==> config.mk <==
export PLATFORM = asap7
export DESIGN_NAME = fpaddsub_issue_arbiter
export DESIGN_NICKNAME = d
export VERILOG_FILES = /design/src/rtl/fpaddsub_pkg.sv /design/src/rtl/fpaddsub_rr_pick.sv /design/src/rtl/fpaddsub_issue_arbiter.sv
export SDC_FILE = /design/constraint.sdc
export NUM_CORES = 1
export LEC_CHECK = 0
export BUFFER_PORTS_ARGS = -buffer_cell BUFx2_ASAP7_75t_R
export CAP_MARGIN = 20
export CORE_UTILIZATION = 51
export CORNER = TC
export CTS_CLUSTER_DIAMETER = 20
export DETAILED_ROUTE_END_ITERATION = 7
export GPL_ROUTABILITY_DRIVEN = 1
export PLACE_DENSITY = 0.89
export RECOVER_POWER = 25
export SKIP_CTS_REPAIR_TIMING = 1
export SLEW_MARGIN = 20
export SYNTH_ARGS = -nofsm -noshare
export SYNTH_HDL_FRONTEND = slang
export SYNTH_SLANG_ARGS = --single-unit
==> constraint.sdc <==
# times in ps, capacitances in fF
create_clock -name clk -period 600 [get_ports clk]
set_input_delay 60 -clock clk [delete_from_list [all_inputs] [get_ports clk]]
set_output_delay 60 -clock clk [all_outputs]
set_load 5 [all_outputs]
==> src/rtl/fpaddsub_pkg.sv <==
// Shared types and constants for the FP add/sub issue arbiter.
// The tag id is sized for the largest supported requester count (8).
package fpaddsub_pkg;

    localparam int          FP_W     = 32;
    localparam logic [31:0] FP_QNAN  = 32'h7FC00000;
    localparam logic        OP_ADD   = 1'b0;
    localparam logic        OP_SUB   = 1'b1;
    localparam int          TAG_ID_W = 3;

    typedef struct packed {
        logic                v;
        logic [TAG_ID_W-1:0] id;
    } tag_t;

endpackage

==> src/rtl/fpaddsub_rr_pick.sv <==
// Combinational round-robin picker: first eligible index at or after ptr,
// wrapping modulo NREQ.
module fpaddsub_rr_pick
    import fpaddsub_pkg::*;
#(
    parameter int NREQ = 4,
    parameter int ID_W = 2
) (
    input  logic [NREQ-1:0] elig,
    input  logic [ID_W-1:0] ptr,
    output logic [NREQ-1:0] grant,
    output logic [ID_W-1:0] winner,
    output logic            any
);

    logic [ID_W-1:0] cand;

    always_comb begin
        grant  = '0;
        winner = '0;
        any    = 1'b0;
        cand   = '0;
        for (int k = 0; k < NREQ; k++) begin
            cand = ID_W'((32'(ptr) + 32'(k)) % 32'(NREQ));
            if (!any && elig[cand]) begin
                any    = 1'b1;
                winner = cand;
            end
        end
        if (any) grant[winner] = 1'b1;
    end

endmodule

==> src/rtl/fpaddsub_issue_arbiter.sv <==
// Shares one fixed-latency FP add/sub pipeline between NREQ requesters with
// round-robin issue, a tag shift register and one result slot per requester.
module fpaddsub_issue_arbiter
    import fpaddsub_pkg::*;
#(
    parameter int NREQ     = 4,
    parameter int PIPE_LAT = 4
) (
    input  logic               clk,
    input  logic               rst,
    input  logic [NREQ-1:0]    req_valid,
    output logic [NREQ-1:0]    req_ready,
    input  logic [NREQ*32-1:0] req_a,
    input  logic [NREQ*32-1:0] req_b,
    input  logic [NREQ-1:0]    req_op,
    output logic               dp_valid,
    output logic [31:0]        dp_a,
    output logic [31:0]        dp_b,
    output logic               dp_op,
    input  logic               dp_res_valid,
    input  logic [31:0]        dp_res,
    output logic [NREQ-1:0]    res_valid,
    output logic [NREQ*32-1:0] res_data,
    input  logic [NREQ-1:0]    res_ready,
    output logic               err
);

    localparam int ID_W = (NREQ > 1) ? $clog2(NREQ) : 1;

    logic [NREQ-1:0] busy_q;
    logic [NREQ-1:0] elig;
    logic [NREQ-1:0] grant;
    logic [ID_W-1:0] ptr;
    logic [ID_W-1:0] winner;
    logic            any;
    logic [FP_W-1:0] sel_a;
    logic [FP_W-1:0] sel_b;
    logic            sel_op;
    logic [FP_W-1:0] ret_val;
    logic [NREQ-1:0] ret_hit;
    tag_t            tags [PIPE_LAT];
    tag_t            last;

    // Grants are masked during reset so every output reads zero while rst is high.
    assign elig      = req_valid & ~busy_q & {NREQ{~rst}};
    assign req_ready = grant;

    fpaddsub_rr_pick #(
        .NREQ (NREQ),
        .ID_W (ID_W)
    ) u_pick (
        .elig   (elig),
        .ptr    (ptr),
        .grant  (grant),
        .winner (winner),
        .any    (any)
    );

    assign sel_a   = req_a[FP_W*winner +: FP_W];
    assign sel_b   = req_b[FP_W*winner +: FP_W];
    assign sel_op  = req_op[winner];
    assign last    = tags[PIPE_LAT-1];
    assign ret_val = dp_res_valid ? dp_res : FP_QNAN;

    // Decoding the full tag id keeps the retire path free of variable part-selects.
    always_comb begin
        ret_hit = '0;
        for (int i = 0; i < NREQ; i++) begin
            ret_hit[i] = last.v && (last.id == TAG_ID_W'(i));
        end
    end

    always_ff @(posedge clk or posedge rst) begin
        if (rst) begin
            dp_valid  <= 1'b0;
            dp_a      <= '0;
            dp_b      <= '0;
            dp_op     <= 1'b0;
            ptr       <= '0;
            busy_q    <= '0;
            res_valid <= '0;
            res_data  <= '0;
            err       <= 1'b0;
            for (int i = 0; i < PIPE_LAT; i++) tags[i] <= '0;
        end else begin
            dp_valid <= any;
            if (any) begin
                dp_a  <= sel_a;
                dp_b  <= sel_b;
                dp_op <= sel_op;
                ptr   <= (winner == ID_W'(NREQ-1)) ? '0 : winner + 1'b1;
            end

            // Stage 0 always mirrors what is currently on dp_*.
            tags[0] <= '{v: any, id: TAG_ID_W'(winner)};
            for (int i = 1; i < PIPE_LAT; i++) tags[i] <= tags[i-1];

            for (int i = 0; i < NREQ; i++) begin
                if (grant[i]) begin
                    busy_q[i] <= 1'b1;
                end else if (res_valid[i] && res_ready[i]) begin
                    busy_q[i]    <= 1'b0;
                    res_valid[i] <= 1'b0;
                end
                if (ret_hit[i]) begin
                    res_valid[i]              <= 1'b1;
                    res_data[FP_W*i +: FP_W]  <= ret_val;
                end
            end

            if (last.v != dp_res_valid) err <= 1'b1;
        end
    end

endmodule

==> results of run 1 <==
[stage by stage]
step / instances / worst slack, ps / hold WS, ps / utilization (%) / power [W]
after global placement: 1983 / 125 / 46.7 / 66.1 / 0.00142
after detailed placement: 1985 / 120 / 47.3 / 66.1 / 0.00144
after floorplan: 1416 / 55.9 / 46.6 / - / 0.00122
after CTS: 2028 / 38.0 / -14.7 / 68.2 / 0.00179
after global routing: 2065 / 17.3 / -0.310 / 69.1 / 0.00184
final: 2065 / 36.8 / 6.85 / 69.1 / 0.00179
[routing by layer]
layer  track usage, %  vias up  routed length [um]
M2               28.3     7427                1320
M6                  0        2                   0
M1                  -     5124                   -
M7                  0        -                   1
M5               5.66        4                 351
M3               27.5     1671                2320
M4               7.99      298                 976
[registers in the layout, summed over array words and instances, names as in the netlist]
register,flops
busy_q,4
dp_a,32
dp_b,32
dp_op,1
err,1
last,3
ptr,2
res_data,128
res_valid,4
tags,9
[worst max path at each step]
stage,start,to,slack (ps),cells after the start
final,ptr[0],req_ready[0],37,8
after detailed placement,rst,req_ready[0],120,9
after global routing,ptr[0],req_ready[0],17,8
after global placement,rst,req_ready[0],125,9
after CTS,ptr[0],req_ready[0],38,8
after floorplan,rst,req_ready[0],56,9
[layout by cell type (no fill, tap or decap)]
cell and instances:
INVx5 1, AO21x1 103, INVx1 224, NAND2x1 115, AO21x2 1, AND2x2 122, BUFx10 1, BUFx24 1
AOI211x1 1, BUFx6f 7, NOR2x1 2, BUFx8 28, OA22x2 66, AO32x1 2, AO221x1 66, BUFx2 549
AND3x1 46, OAI21x1 2, AND2x4 1, BUFx4 3, TIEHIx1 216, AOI21x1 50, DFFASRHQNx1 216, OR3x1 6
OR4x1 1, OA31x2 1, AO31x2 1, XOR2x2 1, AND4x1 2, BUFx3 7, OR2x2 48, INVx2 1
AO211x2 2, OA21x2 38, INVx4 2
[power by group through the flow]
stage	clock, W	combinational (W)	sequential [W]
floorplan	0	0.000651	0.000569
global placement	0	0.000850	0.000574
detailed placement	0	0.000859	0.000577
CTS	0.000356	0.000862	0.000569
global route	0.000371	0.000899	0.000574
finish	0.000356	0.000869	0.000569
[cell type report]
cell class | count | area, um^2
Timing Repair Buffer | 554 | 41.0
Inverter | 227 | 10.0
Fill cell | 1505 | 99.7
Tie cell | 216 | 9.45
Clock buffer | 42 | 6.50
Clock inverter | 1 | 0.0875
Tap cell | 132 | 3.85
Sequential cell | 216 | 81.9
Multi-Input combinational cell | 677 | 69.9
[cells by family (layout without fill, tap and decap cells)]
kind of cell              Yosys count  in the layout  synth area share (%)
buffers and inverters             307            824                  9.81
xor gates and xnor gates            1              1                0.0953
DFF                               216            216                  48.6
AOI/OAI and AO/OA                 333            333                  23.5
and+or+nand+nor                   343            343                  17.9
other                               1            216                0.0260
[worst max-delay path, stage by stage (launching register included)]
cell	delay (ps)
DFFASRHQNx1	90
INVx1	43
AO21x2	32
OA31x2	27
AO211x2	38
INVx4	24
NOR2x1	76
AND2x2	43
BUFx2	28
==> results.ini, run 1 <==
[run_status]
status = finished, violations left
violations = capacitance limit, slew limit

[timing]
drv_slew = 112
skew_ps = 7.74
hold_viol_final = 0
fin_setup_tns_ps = 0
relSlewSlack_pct = -57.7
post-route-period-util_pct = 93.9
finalCriticalPeriod_ps = 563
tightestPinTransition_ps = 504
finalSetupViolCount = 0
clock.fmax_mhz = 1780
rsz0062_at_grt = no

[global_routing]
overflow = 0
grt_pass1_wl_um = 7280
grt_max_degree = 112
groute.usage.overall_pct = 14.0
grt_pass1_vias = 13397

[synth]
synthDominantAreaCellType = DFFASRHQNx1
netlist_instances = 1201
yosys.area.top_type_share_pct = 48.6
ys_seq_area_share_pct = 48.6
syn_area_per_cell_um2 = 0.140
synth_warnings = 1
yosys-top-cells-area = DFFASRHQNx1 (49%), AND2x2 (6.3%), NAND2x1 (6.0%), INVx1 (5.8%), AO221x1 (5.7%)
synth_area_um2 = 168
ys_ff_latch = 216
async_reset_ff_share_pct = 100
synthMostInstantiatedCell = INVx1
synth_top_cells_by_count = INVx1 (225), DFFASRHQNx1 (216), AND2x2 (122)
synth_cell_type_count = 30
synth_flop_cell = DFFASRHQNx1

[worst_setup_path]
critPathKind = reg2out
r2r_setup_slack_ps = 154
r2r_start = ptr[0]
reg2regPathDepth = 8
worstPathRequired_ps = 540
timing.rr.end = dp_a[31]
cp-end-kind = output pin
startpoint_type = flop
arrival_ps = 503
path_max_fanout = 23

[layout]
final_cell_area_um2 = 223
syn_to_final_growth_pct = 32.3
layout.nets = 2221
antenna_cells = 0
drive_gt1_share_pct = 45.6

[run]
max_cap_viol_count = 1

[floorplanning]
start_util_pct = 52.2
dieWidth_um = 20.2
die-height_um = 20.2
core_area_um2 = 322
rows = 66
pin_count = 506
dieArea_um2 = 407

[placement]
routabilityCongestion = 0.642
placed_cell_area_um2 = 213
portBuffers = 505
dp_hpwl_um = 3700

[power]
switching_share_pct = 40.9
pwr-share-comb_pct = 48.4
seqPwrFrac_pct = 31.7
ir_worst_vdd_mv = 3.66
power.leakage_nw = 171
internal_power_w = 0.00106
power_density_nw_per_um2 = 8060
clkPwrFrac_pct = 19.9
switching_power_w = 0.000735

[min_path]
min_from = res_ready[2]
hold_class = in2reg
whs_path_depth = 4
whs_endpoint = busy_q[2]

[detailed_routing]
vias_per_cell = 7.03
dr.pass1.iters = 5
drcViolationCount = 0
drtIter0Drc = 312
wl_per_cell_um = 2.41
vias = 14526
wirelength_um = 4970
ant_nets = 0

[clock_network]
h-tree-depth = 1
insertion_delay_ps = 99
clock-sinks = 216
numCtsBuffers = 26
cts_tree = done
clkTransAtPathRegs_ps = 15
root_buffer = BUFx4
cts.path.max_buffers = 3

(Power assumes the default switching activity.)
==> run 2, diff against run 1 <==
--- a/config.mk
+++ b/config.mk
@@ -7,12 +7,12 @@
 export LEC_CHECK = 0
 export BUFFER_PORTS_ARGS = -buffer_cell BUFx2_ASAP7_75t_R
 export CAP_MARGIN = 20
-export CORE_UTILIZATION = 51
+export CORE_UTILIZATION = 46
 export CORNER = TC
 export CTS_CLUSTER_DIAMETER = 20
 export DETAILED_ROUTE_END_ITERATION = 7
 export GPL_ROUTABILITY_DRIVEN = 1
-export PLACE_DENSITY = 0.89
+export PLACE_DENSITY = 0.82
 export RECOVER_POWER = 25
 export SKIP_CTS_REPAIR_TIMING = 1
 export SLEW_MARGIN = 20
==> constraint.sdc (replaced) <==
# times in ps, capacitances in fF
create_clock -name clk -period 700 [get_ports clk]
set_input_delay 70 -clock clk [delete_from_list [all_inputs] [get_ports clk]]
set_output_delay 70 -clock clk [all_outputs]
set_load 5 [all_outputs]
==> results.ini, run 2 (synthesis results as in run 1) <==
[run_status]
status = finished, violations left  ; unchanged
violations = slew limit  ; was capacitance limit, slew limit

[worst_setup_path]
critPathKind = reg2out  ; unchanged
r2r_start = ptr[0]  ; unchanged
cp-end-kind = output pin  ; unchanged
r2r_setup_slack_ps = 206  ; was 154 ps
arrival_ps = 531  ; was 503 ps
path_max_fanout = 23  ; unchanged
timing.rr.end = dp_b[21]  ; was dp_a[31]
startpoint_type = flop  ; unchanged
reg2regPathDepth = 11  ; was 8
worstPathRequired_ps = 630  ; was 540 ps

[floorplanning]
dieArea_um2 = 446  ; was 407 um^2
pin_count = 506  ; unchanged
rows = 70  ; was 66
start_util_pct = 46.7  ; was 52.2%
dieWidth_um = 21.1  ; was 20.2 um
core_area_um2 = 360  ; was 322 um^2
die-height_um = 21.1  ; was 20.2 um

[placement]
portBuffers = 505  ; unchanged
dp_slack_ps = 153  ; was 120 ps
routabilityCongestion = 0.633  ; was 0.642
dp_hpwl_um = 3580  ; was 3700 um
place_inst = 1991  ; was 1985

[power]
seqPwrFrac_pct = 31.0  ; was 31.7%
switching_share_pct = 40.2  ; was 40.9%
switching_power_w = 0.000630  ; was 0.000735 W
ir_worst_vdd_mv = 2.13  ; was 3.66 mV
clkPwrFrac_pct = 20.9  ; was 19.9%
pwr-share-comb_pct = 48.1  ; was 48.4%
power_density_nw_per_um2 = 7030  ; was 8060 nW/um^2
internal_power_w = 0.000938  ; was 0.00106 W
power.leakage_nw = 174  ; was 171 nW
p_total_w = 0.00157  ; was 0.00179 W

[timing]
drv_slew = 80  ; was 112
clock.fmax_mhz = 1660
post-route-period-util_pct = 85.8
tightestPinTransition_ps = 342  ; was 504 ps
finalCriticalPeriod_ps = 601
rsz0062_at_grt = no  ; unchanged
relSlewSlack_pct = -6.74  ; was -57.7%
hold_viol_final = 0  ; unchanged
finalSetupViolCount = 0  ; unchanged
skew_ps = 6.75  ; was 7.74 ps
fin_setup_tns_ps = 0  ; unchanged
setup_slack_ps = 99.2  ; was 36.8 ps

[global_routing]
groute.usage.overall_pct = 12.6  ; was 14.0%
grt_pass1_vias = 13245  ; was 13.4k
grt_pass1_wl_um = 7230  ; was 7280 um
grt_max_degree = 85  ; was 112
overflow = 0  ; unchanged

[run]
max_cap_viol_count = 0  ; was 1

[layout]
layout_common_cells = BUFx2 (521), INVx1 (224), DFFASRHQNx1 (216), TIEHIx1 (216), AND2x2 (122)  ; was BUFx2 (549), INVx1 (224), DFFASRHQNx1 (216), TIEHIx1 (216), AND2x2 (122)
largest_reg_flops = 128  ; unchanged
drive_gt1_share_pct = 45.1  ; was 45.6%
regMostFlops = res_data  ; unchanged
final_common_cell = BUFx2  ; unchanged
reg_top3 = res_data: 128 flops, dp_a: 32 flops, dp_b: 32 flops  ; unchanged
syn_to_final_growth_pct = 32.6  ; was 32.3%
finish.utilization_pct = 62.0  ; was 69.1%
layout.nets = 2199  ; was 2221
antenna_cells = 0  ; unchanged
layout.cells.non_filler = 2056  ; was 2065

[clock_network]
numCtsBuffers = 26  ; unchanged
h-tree-depth = 1  ; unchanged
root_buffer = BUFx4  ; unchanged
cts_tree = done  ; unchanged
clkTransAtPathRegs_ps = 16  ; was 15 ps
insertion_delay_ps = 98  ; was 99 ps
clock-sinks = 216  ; unchanged
cts.path.max_buffers = 3  ; unchanged

[detailed_routing]
wl_m2_um = 1500  ; was 1320 um
wl_per_cell_um = 2.35  ; was 2.41 um
ant_nets = 0  ; unchanged
wirelength_um = 4840  ; was 4970 um
vias_per_cell = 6.93  ; was 7.03
drcViolationCount = 0  ; unchanged
m3WireLength_um = 2190  ; was 2320 um
drtIter0Drc = 362  ; was 312
wl_m4_um = 866  ; was 976 um
dr.pass1.iters = 4  ; was 5
vias = 14247  ; was 14.5k

[min_path]
whs_path_depth = 3  ; was 4
min_from = dp_res[6]  ; was res_ready[2]
hold_class = in2reg  ; unchanged
whs_endpoint = res_data[102]  ; was busy_q[2]

==> run 2: power groups by stage <==
stage	registers [W]	clock network [W]	logic (W)
2_1_floorplan	0.000488	0	0.000558
3_3_place_gp	0.000492	0	0.000733
3_5_place_dp	0.000494	0	0.000740
4_1_cts	0.000486	0.000329	0.000742
5_1_grt	0.000490	0.000342	0.000782
6_report	0.000486	0.000327	0.000755
==> run 2: final cells by class <==
class	count	area (um^2)
Fill cell	1858	137
Sequential cell	216	81.9
Multi-Input combinational cell	677	69.9
Timing Repair Buffer	532	40.5
Inverter	227	10.1
Tie cell	216	9.45
Clock buffer	48	7.38
Tap cell	140	4.08
==> run 2: through the flow <==
stage	cell area, um^2	hold WS, ps
after global routing	223	5.84
after floorplan	178	46.6
after global placement	213	46.7
after detailed placement	213	47.0
final	223	13.5
after CTS	220	-5.14
==> run 2: layer usage <==
layer / global-route usage, % / vias up
M3: 23.7 / 1357
M5: 4.89 / 4
M6: 0 / 0
M4: 7.34 / 308
M2: 26.6 / 7493
M1: - / 5085
M7: 0 / -
==> run 2: worst max path at each step <==
stage | end | depth (start not counted) | from
floorplan | req_ready[0] | 9 | rst
global placement | dp_b[19] | 10 | rst
detailed placement | dp_b[21] | 10 | rst
CTS | req_ready[0] | 8 | ptr[0]
global route | req_ready[1] | 6 | ptr[0]
finish | req_ready[0] | 8 | ptr[0]
==> run 2: critical path, stage by stage, from the launching register on <==
cell and delay (ps):
DFFASRHQNx1 91, INVx1 42, AO21x2 32, OA31x2 28, AO211x2 70, INVx4 18
NOR2x1 73, AND2x2 43, BUFx2 29
==> run 3, diff against run 2 <==
==> constraint.sdc (replaced) <==
# times in ps, capacitances in fF
create_clock -name clk -period 700 [get_ports clk]
set_input_delay 35 -clock clk [delete_from_list [all_inputs] [get_ports clk]]
set_output_delay 35 -clock clk [all_outputs]
set_load 5 [all_outputs]
==> results.ini, run 3 (synthesis results as in run 1) <==
[run_status]
status = finished, violations left  ; unchanged
violations = slew limit  ; unchanged

[layout]
nFillCells = 1482  ; was 1858
reg_top3 = res_data: 128 flops, dp_a: 32 flops, dp_b: 32 flops  ; unchanged
syn_to_final_growth_pct = 49.3  ; was 32.6%
layout_common_cells = BUFx2 (925), INVx1 (225), DFFASRHQNx1 (216), TIEHIx1 (216), AND2x2 (122)  ; was BUFx2 (521), INVx1 (224), DFFASRHQNx1 (216), TIEHIx1 (216), AND2x2 (122)
final_cell_area_um2 = 251  ; was 223 um^2
final_common_cell = BUFx2  ; unchanged
antenna_cells = 0  ; unchanged
layout.cells.non_filler = 2455  ; was 2056
layout.nets = 2603  ; was 2199
largest_reg_flops = 128  ; unchanged
regMostFlops = res_data  ; unchanged
drive_gt1_share_pct = 54.5  ; was 45.1%

[clock_network]
insertion_delay_ps = 99  ; was 98 ps
cts.path.max_buffers = 3  ; unchanged
root_buffer = BUFx4  ; unchanged
clkTransAtPathRegs_ps = 16  ; about the same
numCtsBuffers = 26  ; unchanged
h-tree-depth = 1  ; unchanged
clock-sinks = 216  ; unchanged
cts_tree = done  ; unchanged

[timing]
hold_viol_final = 0  ; unchanged
skew_ps = 7.94  ; was 6.75 ps
finalCriticalPeriod_ps = 634  ; was 601 ps
rsz0062_at_grt = no  ; unchanged
finalSetupViolCount = 0  ; unchanged
fin_setup_tns_ps = 0  ; unchanged
post-route-period-util_pct = 90.6  ; was 85.8%
relSlewSlack_pct = -37.1  ; was -6.74%
drv_slew = 86  ; was 80
clock.fmax_mhz = 1580  ; was 1660 MHz
tightestPinTransition_ps = 439  ; was 342 ps
hold_ws_ps = 1.83  ; was 13.5 ps

[power]
seqPwrFrac_pct = 28.9  ; was 31.0%
power_density_nw_per_um2 = 6740  ; was 7030 nW/um^2
switching_power_w = 0.000683  ; was 0.000630 W
pwr-share-comb_pct = 53.4  ; was 48.1%
clkPwrFrac_pct = 17.6  ; was 20.9%
internal_power_w = 0.00101  ; was 0.000938 W
switching_share_pct = 40.3  ; was 40.2%
power.leakage_nw = 202  ; was 174 nW
ir_worst_vdd_mv = 2.73  ; was 2.13 mV

[detailed_routing]
wirelength_um = 5770  ; was 4840 um
dr.pass1.iters = 4  ; unchanged
vias = 17021  ; was 14.2k
vias_per_cell = 6.93  ; about the same
drcViolationCount = 0  ; unchanged
wl_per_cell_um = 2.35  ; about the same
drtIter0Drc = 484  ; was 362
ant_nets = 0  ; unchanged

[placement]
place_inst = 1990  ; was 1991
dp_hpwl_um = 3570  ; was 3580 um
placed_cell_area_um2 = 213  ; about the same
portBuffers = 505  ; unchanged
routabilityCongestion = 0.616  ; was 0.633

[worst_setup_path]
path_buf_inv = 3  ; unchanged
reg2regPathDepth = 10  ; was 11
crit_start = ptr[0]  ; unchanged
worstPathCellList = INVx1, AO21x2, OA31x2, AO211x2, BUFx6f, NOR2x1, BUFx2  ; was INVx1, AO21x2, OA31x2, AO211x2, INVx4, NOR2x1, AND2x2, BUFx2
startpoint_type = flop  ; unchanged
timing.rr.end = dp_b[19]  ; was dp_b[21]
r2r_start = ptr[0]  ; unchanged
crit_family = buffers and inverters  ; was compound AO/OA/AOI/OAI gates
slowest_delay_ps = 118  ; was 91 ps
arrival_ps = 599  ; was 531 ps
crit_end = req_ready[1]  ; was req_ready[0]
crit_slowest_cell = NOR2x1  ; was DFFASRHQNx1
cp_num_cells = 7  ; was 8
critPathKind = reg2out  ; unchanged
r2r_setup_slack_ps = 128  ; was 206 ps
worstPathRequired_ps = 665  ; was 630 ps
path_max_fanout = 68  ; was 23
cp-end-kind = output pin  ; unchanged

[global_routing]
m3_usage_pct = 25.0  ; was 23.7%
overflow = 0  ; unchanged
grt_pass1_wl_um = 7280  ; was 7230 um
m4_usage_pct = 7.81  ; was 7.34%
grt_pass1_vias = 13495  ; was 13.2k
groute.usage.overall_pct = 12.7  ; was 12.6%
gr-usage-m2_pct = 25.2  ; was 26.6%
gr-max-usage-layer = M2  ; unchanged
grt_max_degree = 174  ; was 85

[run]
max_cap_viol_count = 0  ; unchanged

[floorplanning]
core_area_um2 = 360  ; unchanged
dieArea_um2 = 446  ; unchanged
dieWidth_um = 21.1  ; unchanged
start_util_pct = 46.7  ; unchanged
pin_count = 506  ; unchanged
die-height_um = 21.1  ; unchanged
rows = 70  ; unchanged

[min_path]
hold_class = in2reg  ; unchanged

==> run 3: changes by cell type in the layout (fill, tap and decap cells not counted), sizes merged <==
cell  previous run  this run
BUF            580       979
==> run 3: through the flow <==
step	utilization, %	worst slack (ps)	total power (W)
3_3_place_gp	59.2	213	0.00122
3_5_place_dp	59.2	207	0.00123
2_1_floorplan	-	199	0.00105
5_1_grt	69.8	50.3	0.00174
6_report	69.8	65.7	0.00169
4_1_cts	61.0	100	0.00152
==> run 3: per-layer routing <==
| layer | up-vias | wire, um |
|---|---|---|
| M5 | 6 | 323 |
| M6 | 0 | 0 |
| M7 | - | 0 |
| M1 | 5888 | - |
| M4 | 371 | 1100 |
| M2 | 8733 | 1590 |
| M3 | 2023 | 2750 |
==> run 3: area by class of cell <==
class	count	area [um^2]	share of cell area (%)
well taps	140	4.08	1.62
multi-input cells	677	69.9	27.8
tie cells	216	9.45	3.76
flip-flops and latches	216	81.9	32.6
repair buffers	936	69.5	27.7
clock buffers	43	6.44	2.56
inverters	227	10.0	4.00
==> run 3: worst min-delay path by stage <==
stage | endpoint | cells past startpoint | start | slack (ps)
after floorplan | last[0] | 1 | tags[4] | 47
after global placement | tags[9] | 1 | tags[13] | 47
after detailed placement | last[0] | 1 | tags[4] | 47
after CTS | busy_q[0] | 3 | res_ready[0] | -38
after global routing | dp_b[9] | 5 | req_b[41] | -3
final | dp_b[9] | 5 | req_b[41] | 2
==> run 3: power groups by stage <==
stage               Clock, W  Sequential (W)  Combinational [W]
CTS                 0.000298        0.000487           0.000738
floorplan                  0        0.000488           0.000558
global route        0.000311        0.000494           0.000930
finish              0.000299        0.000490           0.000905
global placement           0        0.000492           0.000730
detailed placement         0        0.000494           0.000735
==> run 3: worst register-to-register path: cells and delay by family, from the launching register on <==
kind                   cells  stage delay [ps]
AO/OA/AOI/OAI              5              188
AND/OR/NAND/NOR            1              163
buffers and inverters      4              114
flip-flops                 1               89
